This run uses the IHP SG13G2 PDK with a modified .lib file. The gates' delay, capacitance and power values were changed, so the results differ from those of the original IHP SG13G2. The other PDK files (.lef, .gds, wire RC) are unchanged.

### src/rtl/dma_pkg.sv
// Shared definitions for the byte-copy DMA controller.
//   DMA_D       : default address/data width of the data memory port
//   dma_state_e : controller state encoding
package dma_pkg;

   localparam int DMA_D = 8;

   typedef enum logic [1:0] {
      IDLE  = 2'd0,
      READ  = 2'd1,
      WRITE = 2'd2,
      DONE  = 2'd3
   } dma_state_e;

endpackage

### src/rtl/dma_port_mux.sv
// Data memory port arbiter (combinational).
// The core always owns the port unless the grant is up. With the grant, the
// DMA drives the port in READ and WRITE.
// Ports:
//   i_grant                : DMA owns the port this cycle
//   i_state                : current controller state
//   i_src_ptr / i_dst_ptr  : DMA read / write addresses
//   i_buf                  : byte captured by the last DMA read
//   i_cpu_*                : core request signals
//   o_mem_*                : drive to dat_mem
module dma_port_mux
   import dma_pkg::*;
#(
   parameter int D = DMA_D
) (
   input  logic         i_grant,
   input  logic [1:0]   i_state,
   input  logic [D-1:0] i_src_ptr,
   input  logic [D-1:0] i_dst_ptr,
   input  logic [D-1:0] i_buf,
   input  logic         i_cpu_mem_write,
   input  logic [D-1:0] i_cpu_addr,
   input  logic [D-1:0] i_cpu_data_in,
   output logic [D-1:0] o_mem_addr,
   output logic         o_mem_write_en,
   output logic [D-1:0] o_mem_data_in
);

   always_comb begin
      o_mem_addr     = i_cpu_addr;
      o_mem_data_in  = i_cpu_data_in;
      o_mem_write_en = i_cpu_mem_write;
      if (i_grant) begin
         if (i_state == 2'(READ)) begin
            o_mem_addr     = i_src_ptr;
            o_mem_write_en = 1'b0;
         end else if (i_state == 2'(WRITE)) begin
            o_mem_addr     = i_dst_ptr;
            o_mem_data_in  = i_buf;
            o_mem_write_en = 1'b1;
         end
      end
   end

endmodule

### src/rtl/dma_ctrl.sv
// Byte-copy DMA controller sharing a single-port data memory with the core.
// The core has priority: the DMA only advances in cycles with no core access.
// Each byte takes one READ cycle (capture into buf) and one WRITE cycle.
//
//   state | meaning
//   ------+------------------------------------------------------------
//   IDLE  | waiting for i_start; core owns the memory port
//   READ  | fetch byte at src_ptr into buf when granted
//   WRITE | store buf at dst_ptr when granted, advance pointers/count
//   DONE  | single-cycle completion pulse on o_done
//
// Ports:
//   i_clk, i_reset          : clock, synchronous active-high reset
//   i_start                 : copy request (sampled in IDLE only)
//   i_src_addr, i_dst_addr  : first source / destination byte address
//   i_len                   : byte count, 0 completes without memory access
//   i_cpu_mem_read/_write   : core memory requests
//   i_cpu_addr, i_cpu_data_in : core address / write data
//   i_mem_data_out          : combinational read data from dat_mem
//   o_mem_addr, o_mem_write_en, o_mem_data_in : drive to dat_mem
//   o_busy                  : high in READ and WRITE
//   o_done                  : one-cycle pulse in DONE
module dma_ctrl
   import dma_pkg::*;
#(
   parameter int D = DMA_D
) (
   input  logic         i_clk,
   input  logic         i_reset,
   input  logic         i_start,
   input  logic [D-1:0] i_src_addr,
   input  logic [D-1:0] i_dst_addr,
   input  logic [D-1:0] i_len,
   input  logic         i_cpu_mem_read,
   input  logic         i_cpu_mem_write,
   input  logic [D-1:0] i_cpu_addr,
   input  logic [D-1:0] i_cpu_data_in,
   input  logic [D-1:0] i_mem_data_out,
   output logic [D-1:0] o_mem_addr,
   output logic         o_mem_write_en,
   output logic [D-1:0] o_mem_data_in,
   output logic         o_busy,
   output logic         o_done
);

   dma_state_e   r_state;
   logic [D-1:0] r_src_ptr;
   logic [D-1:0] r_dst_ptr;
   logic [D-1:0] r_count;
   logic [D-1:0] r_buf;
   logic         r_busy;
   logic         r_done;

   logic         w_grant;
   logic         w_port_grant;

   assign w_grant = ~i_cpu_mem_read & ~i_cpu_mem_write;
   // While reset is held the port must already be back with the core, so the
   // DMA cannot issue a write in the cycle that aborts a copy.
   assign w_port_grant = w_grant & ~i_reset;

   assign o_busy = r_busy & ~i_reset;
   assign o_done = r_done & ~i_reset;

   always_ff @(posedge i_clk) begin
      if (i_reset) begin
         r_state   <= IDLE;
         r_src_ptr <= '0;
         r_dst_ptr <= '0;
         r_count   <= '0;
         r_buf     <= '0;
         r_busy    <= 1'b0;
         r_done    <= 1'b0;
      end else begin
         r_done <= 1'b0;
         case (r_state)
            IDLE: begin
               if (i_start) begin
                  if (i_len != '0) begin
                     r_src_ptr <= i_src_addr;
                     r_dst_ptr <= i_dst_addr;
                     r_count   <= i_len;
                     r_busy    <= 1'b1;
                     r_state   <= READ;
                  end else begin
                     r_done  <= 1'b1;
                     r_state <= DONE;
                  end
               end
            end
            READ: begin
               if (w_grant) begin
                  r_buf   <= i_mem_data_out;
                  r_state <= WRITE;
               end
            end
            WRITE: begin
               if (w_grant) begin
                  r_src_ptr <= r_src_ptr + D'(1);
                  r_dst_ptr <= r_dst_ptr + D'(1);
                  if (r_count != '0) begin
                     r_count <= r_count - D'(1);
                  end
                  // count of 0 cannot occur here; treat it as last byte anyway
                  if (r_count <= D'(1)) begin
                     r_busy  <= 1'b0;
                     r_done  <= 1'b1;
                     r_state <= DONE;
                  end else begin
                     r_state <= READ;
                  end
               end
            end
            DONE: begin
               r_state <= IDLE;
            end
            default: begin
               r_state <= IDLE;
            end
         endcase
      end
   end

   dma_port_mux #(
      .D (D)
   ) u_port_mux (
      .i_grant         (w_port_grant),
      .i_state         (r_state),
      .i_src_ptr       (r_src_ptr),
      .i_dst_ptr       (r_dst_ptr),
      .i_buf           (r_buf),
      .i_cpu_mem_write (i_cpu_mem_write),
      .i_cpu_addr      (i_cpu_addr),
      .i_cpu_data_in   (i_cpu_data_in),
      .o_mem_addr      (o_mem_addr),
      .o_mem_write_en  (o_mem_write_en),
      .o_mem_data_in   (o_mem_data_in)
   );

endmodule

### config.mk
export PLATFORM = ihp-sg13g2
export DESIGN_NAME = dma_ctrl
export DESIGN_NICKNAME = d
export VERILOG_FILES = /design/src/rtl/dma_pkg.sv /design/src/rtl/dma_port_mux.sv /design/src/rtl/dma_ctrl.sv
export SDC_FILE = /design/constraint.sdc
export NUM_CORES = 1
export LEC_CHECK = 0
export BUFFER_PORTS_ARGS = -buffer_cell sg13g2_buf_2
export CAP_MARGIN = 0
export CORE_UTILIZATION = 50
export CTS_BUF_LIST = sg13g2_buf_4 sg13g2_buf_8
export DETAILED_ROUTE_END_ITERATION = 6
export LIB_FILES = /design/modified/sg13g2_stdcell_typ_1p20V_25C.lib
export PLACE_DENSITY = 0.86
export SYNTH_ARGS = -nofsm -noshare
export SYNTH_HDL_FRONTEND = slang
export SYNTH_HIERARCHICAL = 1
export SYNTH_SLANG_ARGS = --single-unit
### constraint.sdc
create_clock -name i_clk -period 5.8 [get_ports i_clk]
set_input_delay 1.16 -clock i_clk [delete_from_list [all_inputs] [get_ports i_clk]]
set_output_delay 1.16 -clock i_clk [all_outputs]
set_load 0.05 [all_outputs]
### ihp-sg13g2_excerpts/config.mk
# From ihp-sg13g2/config.mk (excerpt)
# A value set with ?= is a default, which the design's own settings replace.
export DONT_USE_CELLS += \
sg13g2_lgcp_1 \
sg13g2_sighold \
sg13g2_slgcp_1 \
sg13g2_dfrbp_2
export IO_PLACER_V ?= Metal2
export IO_PLACER_H ?= Metal3
export CORE_MARGIN ?= 17.5
export PLACE_DENSITY ?= 0.65
export MIN_ROUTING_LAYER    ?= Metal2
export MAX_ROUTING_LAYER    ?= Metal5
### ihp-sg13g2_excerpts/tech.lef
# From ihp-sg13g2/lef/sg13g2_tech.lef (excerpt)
LAYER Metal1
  TYPE ROUTING ;
  DIRECTION HORIZONTAL ;
  PITCH 0.42 ;
  WIDTH 0.16 ;
END Metal1
LAYER Metal2
  TYPE ROUTING ;
  DIRECTION VERTICAL ;
  PITCH 0.48 ;
  WIDTH 0.20 ;
END Metal2
LAYER Metal3
  TYPE ROUTING ;
  DIRECTION HORIZONTAL ;
  PITCH 0.42 ;
  WIDTH 0.20 ;
END Metal3
LAYER Metal4
  TYPE ROUTING ;
  DIRECTION VERTICAL ;
  PITCH 0.48 ;
  WIDTH 0.20 ;
END Metal4
LAYER Metal5
  TYPE ROUTING ;
  DIRECTION HORIZONTAL ;
  PITCH 0.42 ;
  WIDTH 0.20 ;
END Metal5
# From ihp-sg13g2/lef/sg13g2_stdcell.lef (excerpt)
SITE CoreSite
  CLASS CORE ;
  SIZE 0.48 BY 3.78 ;
END CoreSite
### ihp-sg13g2_excerpts/setRC.tcl
# From ihp-sg13g2/setRC.tcl (excerpt)
# kohm/um and pF/um, for estimates until the routed wires are extracted.
set_layer_rc -layer Metal2 -resistance 2.53519E-03 -capacitance 1.69121E-04
set_layer_rc -layer Metal3 -resistance 1.54329E-03 -capacitance 1.82832E-04
set_layer_rc -layer Metal4 -resistance 6.31424E-04 -capacitance 1.66454E-04
set_layer_rc -layer Metal5 -resistance 6.84051E-04 -capacitance 8.57431E-05
set_wire_rc -signal -resistance 2.07259E-03 -capacitance 1.73072E-04
set_wire_rc -clock -resistance 2.48603E-03 -capacitance 1.44812E-04
### ihp-sg13g2_excerpts/modified/cells.lib
/* Modified .lib (not the original IHP SG13G2 values) */
/* An excerpt, not the whole library; the values are the modified ones that the flow read. Cells:
   for some kinds of gate, the type with the most total area after synthesis. Some cells of the
   worst setup path after synthesis are included. Some of that path's arcs have their delay table,
   with only the index points near the path's slews and loads. Where several tables fit an arc's
   edges, the slowest sets its delay; tables that set no delay on this path are left out. Further
   tables are examples, with their first few index points only. Other cells, attributes and tables
   are omitted. */
/* /design/modified/sg13g2_stdcell_typ_1p20V_25C.lib (modified) */
library (sg13g2_stdcell_typ_1p20V_25C) {
  delay_model : table_lookup;
  capacitive_load_unit (1,pf);
  leakage_power_unit : "1pW";
  time_unit : "1ns";
  voltage_unit : "1V";
  nom_voltage : 1.2;
  power_lut_template (POWER_7x7ds1) {
    variable_1 : input_transition_time;
    variable_2 : total_output_net_capacitance;
  }
  lu_table_template (TIMING_DELAY_7x7ds1) {
    variable_1 : input_net_transition;
    variable_2 : total_output_net_capacitance;
  }
  power_lut_template (passive_POWER_7x1ds1) {
    variable_1 : input_transition_time;
  }
  cell (sg13g2_a21oi_1) {
    area : 9.072;
    cell_leakage_power : 285.048;
    pin (Y) {
      direction : "output";
      function : "!((A1*A2)+B1)";
      timing () {
        related_pin : "A1";
        timing_sense : negative_unate;
        timing_type : combinational;
        cell_rise (TIMING_DELAY_7x7ds1) {
          index_1 ("0.0186, 0.0966");
          index_2 ("0.001, 0.0234");
          values ( \
            "0.0342444, 0.130453", \
            "0.0530329, 0.154148" \
          );
        }
      }
      internal_power () {
        related_pin : "B1";
        rise_power (POWER_7x7ds1) {
          index_1 ("0.0186, 0.0966");
          index_2 ("0.001, 0.0234, 0.039");
          values ( \
            "0.00176382, 0.00211574, 0.00208328", \
            "0.00171707, 0.00192001, 0.00195778" \
          );
        }
      }
    }
    pin (A1) {
      direction : "input";
      capacitance : 0.00367698;
    }
    pin (A2) {
      direction : "input";
      capacitance : 0.00372038;
    }
    pin (B1) {
      direction : "input";
      capacitance : 0.00351151;
    }
  }
  cell (sg13g2_and2_1) {
    area : 9.072;
    cell_leakage_power : 225.68;
    pin (X) {
      direction : "output";
      function : "(A*B)";
      timing () {
        related_pin : "A";
        timing_sense : positive_unate;
        timing_type : combinational;
        cell_rise (TIMING_DELAY_7x7ds1) {
          index_1 ("0.0186, 0.0966");
          index_2 ("0.001, 0.0234");
          values ( \
            "0.0649715, 0.13238", \
            "0.0965175, 0.16488" \
          );
        }
      }
    }
    pin (A) {
      direction : "input";
      capacitance : 0.00231373;
    }
    pin (B) {
      direction : "input";
      capacitance : 0.00230787;
    }
  }
  cell (sg13g2_buf_1) {
    area : 7.2576;
    cell_leakage_power : 158.856;
    pin (X) {
      direction : "output";
      function : "A";
      timing () {
        related_pin : "A";
        timing_sense : positive_unate;
        timing_type : combinational;
        cell_fall (TIMING_DELAY_7x7ds1) {
          index_1 ("0.0186, 0.0966");
          index_2 ("0.001, 0.0234, 0.039");
          values ( \
            "0.0716697, 0.146732, 0.194173", \
            "0.116255, 0.193305, 0.240836" \
          );
        }
      }
    }
    pin (A) {
      direction : "input";
      capacitance : 0.00210495;
    }
  }
  cell (sg13g2_dfrbpq_1) {
    area : 48.9888;
    cell_leakage_power : 653.46;
    pin (Q) {
      direction : "output";
      function : "IQ";
      timing () {
        related_pin : "CLK";
        timing_sense : non_unate;
        timing_type : rising_edge;
        cell_rise (TIMING_DELAY_7x7ds1) {
          index_1 ("0.0186, 0.0966, 0.174");
          index_2 ("0.001, 0.0234, 0.039");
          values ( \
            "0.162564, 0.230418, 0.275467", \
            "0.201638, 0.27009, 0.315259", \
            "0.228334, 0.29666, 0.341818" \
          );
        }
      }
    }
    pin (CLK) {
      direction : "input";
      capacitance : 0.00296356;
      internal_power () {
        rise_power (passive_POWER_7x1ds1) {
          index_1 ("0.0186, 0.0966");
          values ( \
            "0.0122619, 0.0118332" \
          );
        }
      }
    }
    pin (D) {
      direction : "input";
      capacitance : 0.00151899;
    }
    pin (RESET_B) {
      direction : "input";
      capacitance : 0.00544273;
    }
    ff (IQ,IQN) {
      clear : "RESET_B'";
      clocked_on : "CLK";
      next_state : "D";
    }
  }
  cell (sg13g2_inv_1) {
    area : 5.4432;
    cell_leakage_power : 163.808;
    pin (Y) {
      direction : "output";
      function : "!(A)";
    }
    pin (A) {
      direction : "input";
      capacitance : 0.0040431;
    }
  }
  cell (sg13g2_inv_2) {
    area : 7.2576;
    pin (Y) {
      direction : "output";
      function : "!(A)";
      timing () {
        related_pin : "A";
        timing_sense : negative_unate;
        timing_type : combinational;
        cell_fall (TIMING_DELAY_7x7ds1) {
          index_1 ("0.174, 0.3294");
          index_2 ("0.001, 0.0468");
          values ( \
            "0.0451103, 0.158749", \
            "0.0566294, 0.21197" \
          );
        }
      }
    }
    pin (A) {
      direction : "input";
      capacitance : 0.00800158;
    }
  }
  cell (sg13g2_mux2_1) {
    area : 18.144;
    cell_leakage_power : 650.335;
    pin (X) {
      direction : "output";
      function : "(!S*A0)+(S*A1)";
      timing () {
        related_pin : "S";
        timing_sense : negative_unate;
        timing_type : combinational;
        when : "(A0 * !A1)";
        cell_fall (TIMING_DELAY_7x7ds1) {
          index_1 ("0.3294, 0.6408");
          index_2 ("0.0234, 0.039, 0.0648");
          values ( \
            "0.385385, 0.433661, 0.511213", \
            "0.444781, 0.493184, 0.570718" \
          );
        }
      }
    }
    pin (A0) {
      direction : "input";
      capacitance : 0.00378155;
    }
    pin (A1) {
      direction : "input";
      capacitance : 0.00392307;
    }
    pin (S) {
      direction : "input";
      capacitance : 0.00686842;
    }
  }
  cell (sg13g2_nand2_1) {
    area : 7.2576;
    cell_leakage_power : 194.989;
    pin (Y) {
      direction : "output";
      function : "!(A*B)";
      timing () {
        related_pin : "A";
        timing_sense : negative_unate;
        timing_type : combinational;
        cell_rise (TIMING_DELAY_7x7ds1) {
          index_1 ("0.0186, 0.0966");
          index_2 ("0.001, 0.0234");
          values ( \
            "0.0193103, 0.0738313", \
            "0.0371498, 0.110086" \
          );
        }
      }
    }
    pin (A) {
      direction : "input";
      capacitance : 0.00389601;
    }
    pin (B) {
      direction : "input";
      capacitance : 0.00402046;
    }
  }
  cell (sg13g2_nor2_1) {
    area : 7.2576;
    cell_leakage_power : 109.459;
    pin (Y) {
      direction : "output";
      function : "!(A+B)";
    }
    pin (A) {
      direction : "input";
      capacitance : 0.00425695;
    }
    pin (B) {
      direction : "input";
      capacitance : 0.00408668;
    }
  }
  cell (sg13g2_nor3_1) {
    area : 9.072;
    pin (Y) {
      direction : "output";
      function : "!(A+B+C)";
      timing () {
        related_pin : "A";
        timing_sense : negative_unate;
        timing_type : combinational;
        cell_rise (TIMING_DELAY_7x7ds1) {
          index_1 ("0.0186, 0.0966, 0.174");
          index_2 ("0.001, 0.0234");
          values ( \
            "0.0736959, 0.264578", \
            "0.0982464, 0.290865", \
            "0.113156, 0.311696" \
          );
        }
      }
    }
    pin (A) {
      direction : "input";
      capacitance : 0.00421537;
    }
    pin (B) {
      direction : "input";
      capacitance : 0.00423116;
    }
    pin (C) {
      direction : "input";
      capacitance : 0.00405826;
    }
  }
  cell (sg13g2_nor3_2) {
    area : 16.3296;
    pin (Y) {
      direction : "output";
      function : "!(A+B+C)";
      timing () {
        related_pin : "A";
        timing_sense : negative_unate;
        timing_type : combinational;
        cell_rise (TIMING_DELAY_7x7ds1) {
          index_1 ("0.0186, 0.0966");
          index_2 ("0.001, 0.0468, 0.078, 0.1296");
          values ( \
            "0.0670276, 0.263532, 0.395356, 0.612892", \
            "0.0910948, 0.289796, 0.422097, 0.64031" \
          );
        }
      }
    }
    pin (A) {
      direction : "input";
      capacitance : 0.00806357;
    }
    pin (B) {
      direction : "input";
      capacitance : 0.00805252;
    }
    pin (C) {
      direction : "input";
      capacitance : 0.00780059;
    }
  }
  cell (sg13g2_o21ai_1) {
    area : 9.072;
    cell_leakage_power : 297.604;
    pin (Y) {
      direction : "output";
      function : "!((A1+A2)*B1)";
      timing () {
        related_pin : "A1";
        timing_sense : negative_unate;
        timing_type : combinational;
        cell_rise (TIMING_DELAY_7x7ds1) {
          index_1 ("0.0186, 0.0966, 0.174");
          index_2 ("0.001, 0.0234");
          values ( \
            "0.051468, 0.172193", \
            "0.0734182, 0.197145", \
            "0.0876907, 0.218499" \
          );
        }
      }
      internal_power () {
        related_pin : "B1";
        rise_power (POWER_7x7ds1) {
          index_1 ("0.0186, 0.0966, 0.174");
          index_2 ("0.001, 0.0234, 0.039");
          values ( \
            "0.00207137, 0.00269951, 0.00269018", \
            "0.00188378, 0.00241082, 0.00245849", \
            "0.00206514, 0.0022339, 0.00240067" \
          );
        }
      }
    }
    pin (A1) {
      direction : "input";
      capacitance : 0.00320297;
    }
    pin (A2) {
      direction : "input";
      capacitance : 0.00317357;
    }
    pin (B1) {
      direction : "input";
      capacitance : 0.00304915;
    }
  }
  cell (sg13g2_or2_1) {
    area : 9.072;
    cell_leakage_power : 250.471;
    pin (X) {
      direction : "output";
      function : "(A+B)";
      timing () {
        related_pin : "A";
        timing_sense : positive_unate;
        timing_type : combinational;
        cell_rise (TIMING_DELAY_7x7ds1) {
          index_1 ("0.0186, 0.0966, 0.174");
          index_2 ("0.001, 0.0234, 0.039");
          values ( \
            "0.071022, 0.15415, 0.208875", \
            "0.117848, 0.201635, 0.256428", \
            "0.148046, 0.232929, 0.287669" \
          );
        }
      }
    }
    pin (A) {
      direction : "input";
      capacitance : 0.00311063;
    }
    pin (B) {
      direction : "input";
      capacitance : 0.00289437;
    }
  }
  cell (sg13g2_tiehi) {
    area : 7.2576;
    cell_leakage_power : 76.6473;
    pin (L_HI) {
      direction : "output";
      function : "1";
    }
  }
  cell (sg13g2_xnor2_1) {
    area : 14.5152;
    cell_leakage_power : 459.65;
    pin (Y) {
      direction : "output";
      function : "!(A^B)";
      timing () {
        related_pin : "A";
        timing_sense : non_unate;
        timing_type : combinational;
        cell_rise (TIMING_DELAY_7x7ds1) {
          index_1 ("0.0186, 0.0966, 0.174");
          index_2 ("0.001, 0.0234");
          values ( \
            "0.0522203, 0.178958", \
            "0.0786603, 0.20984", \
            "0.0950853, 0.236512" \
          );
        }
      }
    }
    pin (A) {
      direction : "input";
      capacitance : 0.00567801;
    }
    pin (B) {
      direction : "input";
      capacitance : 0.00513919;
    }
  }
}
The following results are with the modified .lib, not the original.
==> The excerpt's cells in the synthesized netlist <==
{ "synth_cell_usage": {"columns": ["cell_type", "n", "area_um2"], "rows": [
  ["dfrbpq_1", 36, 1763.6],
  ["o21ai_1", 47, 426.4],
  ["a21oi_1", 44, 399.2],
  ["nand2_1", 26, 188.7],
  ["nor2_1", 23, 166.9],
  ["mux2_1", 9, 163.3],
  ["and2_1", 14, 127.0],
  ["nor3_1", 13, 117.9],
  ["buf_1", 13, 94.3],
  ["inv_1", 7, 38.1],
  ["or2_1", 2, 18.1],
  ["nor3_2", 1, 16.3],
  ["xnor2_1", 1, 14.5],
  ["inv_2", 1, 7.3],
  ["tiehi", 1, 7.3],
  ["other types (24)", 81, 990.1],
  ["all cells", 319, 4539.1]
]} }

==> Cell delays on the worst setup path before layout <==
OpenSTA, ideal clock, no wires.
{ "synth_launch": {"path_type": "input -> output", "input_arrival_ns": 1.1600} }
{ "synth_path_arcs": {"columns": ["cell_type", "arc", "edges", "input_slew_ns", "output_load_pF", "cell_delay_ns", "t_out_ns"], "rows": [
  ["buf_1", "A->X", "fall->fall", 0.0000, 0.0165, 0.1125, 1.2725],
  ["buf_1", "A->X", "fall->fall", 0.0806, 0.0378, 0.2276, 1.5001],
  ["nor3_1", "A->Y", "fall->rise", 0.1673, 0.0118, 0.2072, 1.7073],
  ["inv_2", "A->Y", "rise->fall", 0.1823, 0.0320, 0.1242, 1.8316],
  ["nor3_2", "A->Y", "fall->rise", 0.0891, 0.0554, 0.3240, 2.1555],
  ["mux2_1", "S->X", "rise->fall", 0.3591, 0.0500, 0.4724, 2.6279]
]} }
{ "synth_path_end": {"arrival_time_ns": 2.6279, "required_ns": 4.6400, "path_slack_ns": 2.0121} }

The following results are with the modified .lib, not the original.
==> impl_metrics.csv <==
group,metric,value,unit
setup_path,crit_chain,"buf_2 > nor3_1 > inv_2 > nor3_2 > mux2_1 > buf_2",
power,vdd_drop_max,0.00171,V
synth,yosysSeqAreaShare,0.389,
final_layout,multiInputGateArea,2420,µm²
route,drc_errors,0,
power,p_leak,316,nW
final_layout,drive_above_1_share,0.211,
clock_tree,root_buffer,"buf_4",
clock_tree,cts.sinks,36,
clock_tree,cts_resized,0,
route,ant_nets,0,
setup_path,rr_startpoint,"r_state[1]",
setup_path,worst-setup-path-type,"in -> out",
synth,synth_comb_area_leader,"simple AND/OR/NAND/NOR gates",
outcome,outcome,"completed",
clock_tree,cts_setup_buffers,0,
timing,drv_fanout,0,
floorplan,die_w,130,µm
clock_tree,ctsHoldBuffers,0,
synth,synth_seq_cells,36,
run,drv_cap,0,
timing,rsz0062_at_grt,"false",
floorplan,die_y,130,µm
global_routing,grt.overflow.total,0,
synth,netlist_area,4540,µm²
setup_path,cp-end-kind,"primary output",
place,dpl.hpwl,8100,µm
hold_path,holdPathEnd,"r_buf[2]",
synth,synth-simple-area-share,0.257,
timing,setup_viol,0,
final_layout,final_cell_mix,"buf_2, o21ai_1, a21oi_1",
route,dr.pass1.iters,4,
place,io_buffers,71,
setup_path,r2r_cells,7,
setup_path,critical_path_buf_inv_count,3,
timing,tightest_slew,427,ps
clock_tree,cts_buffer_depth,2,
synth,synth_ff_type,"dfrbpq_1",
timing,clock_skew,6.97,ps
timing,hold_viol_final,0,
floorplan,die-area,17000,µm²
clock_tree,cts_htree_levels,3,
global_routing,grt_max_degree,9,
timing,slew_headroom,0.830,
setup_path,startpoint,"i_reset",
power,p_per_area,122,nW/µm²
setup_path,cp_slowest_stage_delay,390,ps
global_routing,track_usage,0.0815,
route,vias_per_cell,5.96,
final_layout,final-seq-area,1760,µm²
setup_path,worstPathRequired,4640,ps
setup_path,crit_path_start_kind,"input port",
synth,synth-xor-area-share,0.00640,
route,wl,10100,µm
final_layout,syn2layout_area_growth,21.7,%
timing,setup_ws,2060,ps
setup_path,arrival,2580,ps
final_layout,final_net_count,492,
floorplan,rows,24,
setup_path,rrSetupSlack,3860,ps
setup_path,crit_slowest_cell,"nor3_2",
synth,synth_mux_area_frac,0.0404,
final_layout,final_common_cell,"buf_2",
synth,synthCells,319,
timing,slew_viol_final,0,
hold_path,hold_depth,2,
clock_tree,clk_latency,320,ps
hold_path,hold_path.class,"reg -> reg",
synth,synth_compound_area_frac,0.230,
final_layout,utilization,0.644,
final_layout,fill_cells,455,
hold_path,hold_start,"r_buf[2]",
global_routing,antenna_found_initial,0,
synth,yosysWarnings,4,
clock_tree,cts_tree,"built",
floorplan,start_util,0.529,
floorplan,core_area,8580,µm²
global_routing,grt_pass1_vias,2608,
timing,maxClockFrequency,268,MHz
route,drtIter0Drc,138,
synth,synth_cell_types,39,
timing,post-route-min-period,3740,ps
clock_tree,cts_made_buffers,9,
floorplan,tap_cells,0,
setup_path,crit_family,"simple AND/OR/NAND/NOR gates",
setup_path,r2r-end,"r_src_ptr[0]",
route,via_count,2629,
clock_tree,cts.clk_slew.worst_paths,60,ps
timing,fin_tns_setup,0,ps
setup_path,critPathMostFrequentCell,"buf_2",
floorplan,io_pins,72,
route,routedWlPerCell,22.8,µm
place,place_ws,2050,ps
setup_path,cp_max_fo,8,
final_layout,diodes,0,
timing,post-route-period-util,0.644,
synth,avgSynthCellArea,14.2,µm²
global_routing,grt_first_pass_wirelength,15900,µm
place,gp_congestion,0.552,
[state kept, by name, summed over array words and instances, names as in the netlist]
| signal | cells |
|---|---|
| r_busy | 1 |
| r_count | 8 |
| r_src_ptr | 8 |
| r_buf | 8 |
| r_dst_ptr | 8 |
| r_done | 1 |
| r_state | 2 |
[kinds of logic after synthesis]
family,after synthesis
AND/OR/NAND/NOR,128
other,1
buffers and inverters,32
AO/OA/AOI/OAI,110
multiplexers,10
XOR/XNOR,2
flip-flops,36
[final cells by class]
class,count,share of cell area
tie cells,36,0.0473
flip-flops and latches,36,0.319
repair buffers,97,0.151
multi-input cells,250,0.438
inverters,9,0.0102
clock buffers,13,0.0342
[metal layers]
metal / GRT usage / routed length (µm)
Metal5: 0 / 0
Metal3: 0.122 / 4350
Metal2: 0.216 / 5450
Metal4: 0 / 269
[synthesized netlist by cell type, types with 2 or more instances]
| master | count | area [µm²] |
|---|---|---|
| or2_1 | 2 | 18.1 |
| nand3_1 | 6 | 54.4 |
| o21ai_1 | 47 | 426 |
| a22oi_1 | 15 | 163 |
| and2_1 | 14 | 127 |
| nor2b_1 | 4 | 36.3 |
| a221oi_1 | 2 | 29.0 |
| buf_4 | 2 | 29.0 |
| buf_1 | 13 | 94.3 |
| nand2_1 | 26 | 189 |
| buf_8 | 4 | 94.3 |
| mux2_1 | 9 | 163 |
| nand4_1 | 5 | 54.4 |
| nor4_2 | 2 | 43.5 |
| nor4_1 | 5 | 54.4 |
| buf_2 | 3 | 27.2 |
| nor3_1 | 13 | 118 |
| a21oi_1 | 44 | 399 |
| and3_1 | 2 | 25.4 |
| nand3b_1 | 2 | 25.4 |
| nor2_1 | 23 | 167 |
| inv_1 | 7 | 38.1 |
| nand2b_1 | 16 | 145 |
| dfrbpq_1 | 36 | 1760 |
| a21o_1 | 2 | 25.4 |
| and4_1 | 2 | 29.0 |
[report_power, final]
part | internal (mW) | switching [mW] | total, mW
registers | 0.393 | 0.0142 | 0.407
clock network | 0.0974 | 0.0620 | 0.160
logic | 0.0425 | 0.0661 | 0.109
total | 0.533 | 0.142 | 0.675
[per-stage QoR]
stage               cells  hold slack, ps  power, mW  instance area, µm²
floorplan             354             274      0.490                4790
global placement      428             286      0.516                5340
detailed placement    428             294      0.520                5340
CTS                   441             312      0.678                5520
global route          441             321      0.699                5520
finish                441             309      0.675                5520
[how the worst max path moves through the flow]
stage	endpoint	slack, ps	cells after the start
global route	o_mem_data_in[6]	1960	6
floorplan	o_mem_data_in[0]	2010	6
CTS	o_mem_data_in[5]	2060	6
finish	o_mem_data_in[5]	2060	6
global placement	o_mem_data_in[5]	2140	6
detailed placement	o_mem_data_in[5]	2050	6
[worst reg2reg max path, stage by stage (launching register included)]
cell and delay (ps):
dfrbpq_1 340, buf_1 330, mux2_2 260, and3_2 180
buf_1 270, buf_1 270, o21ai_1 60, a221oi_1 110
(Power assumes the default switching activity.)
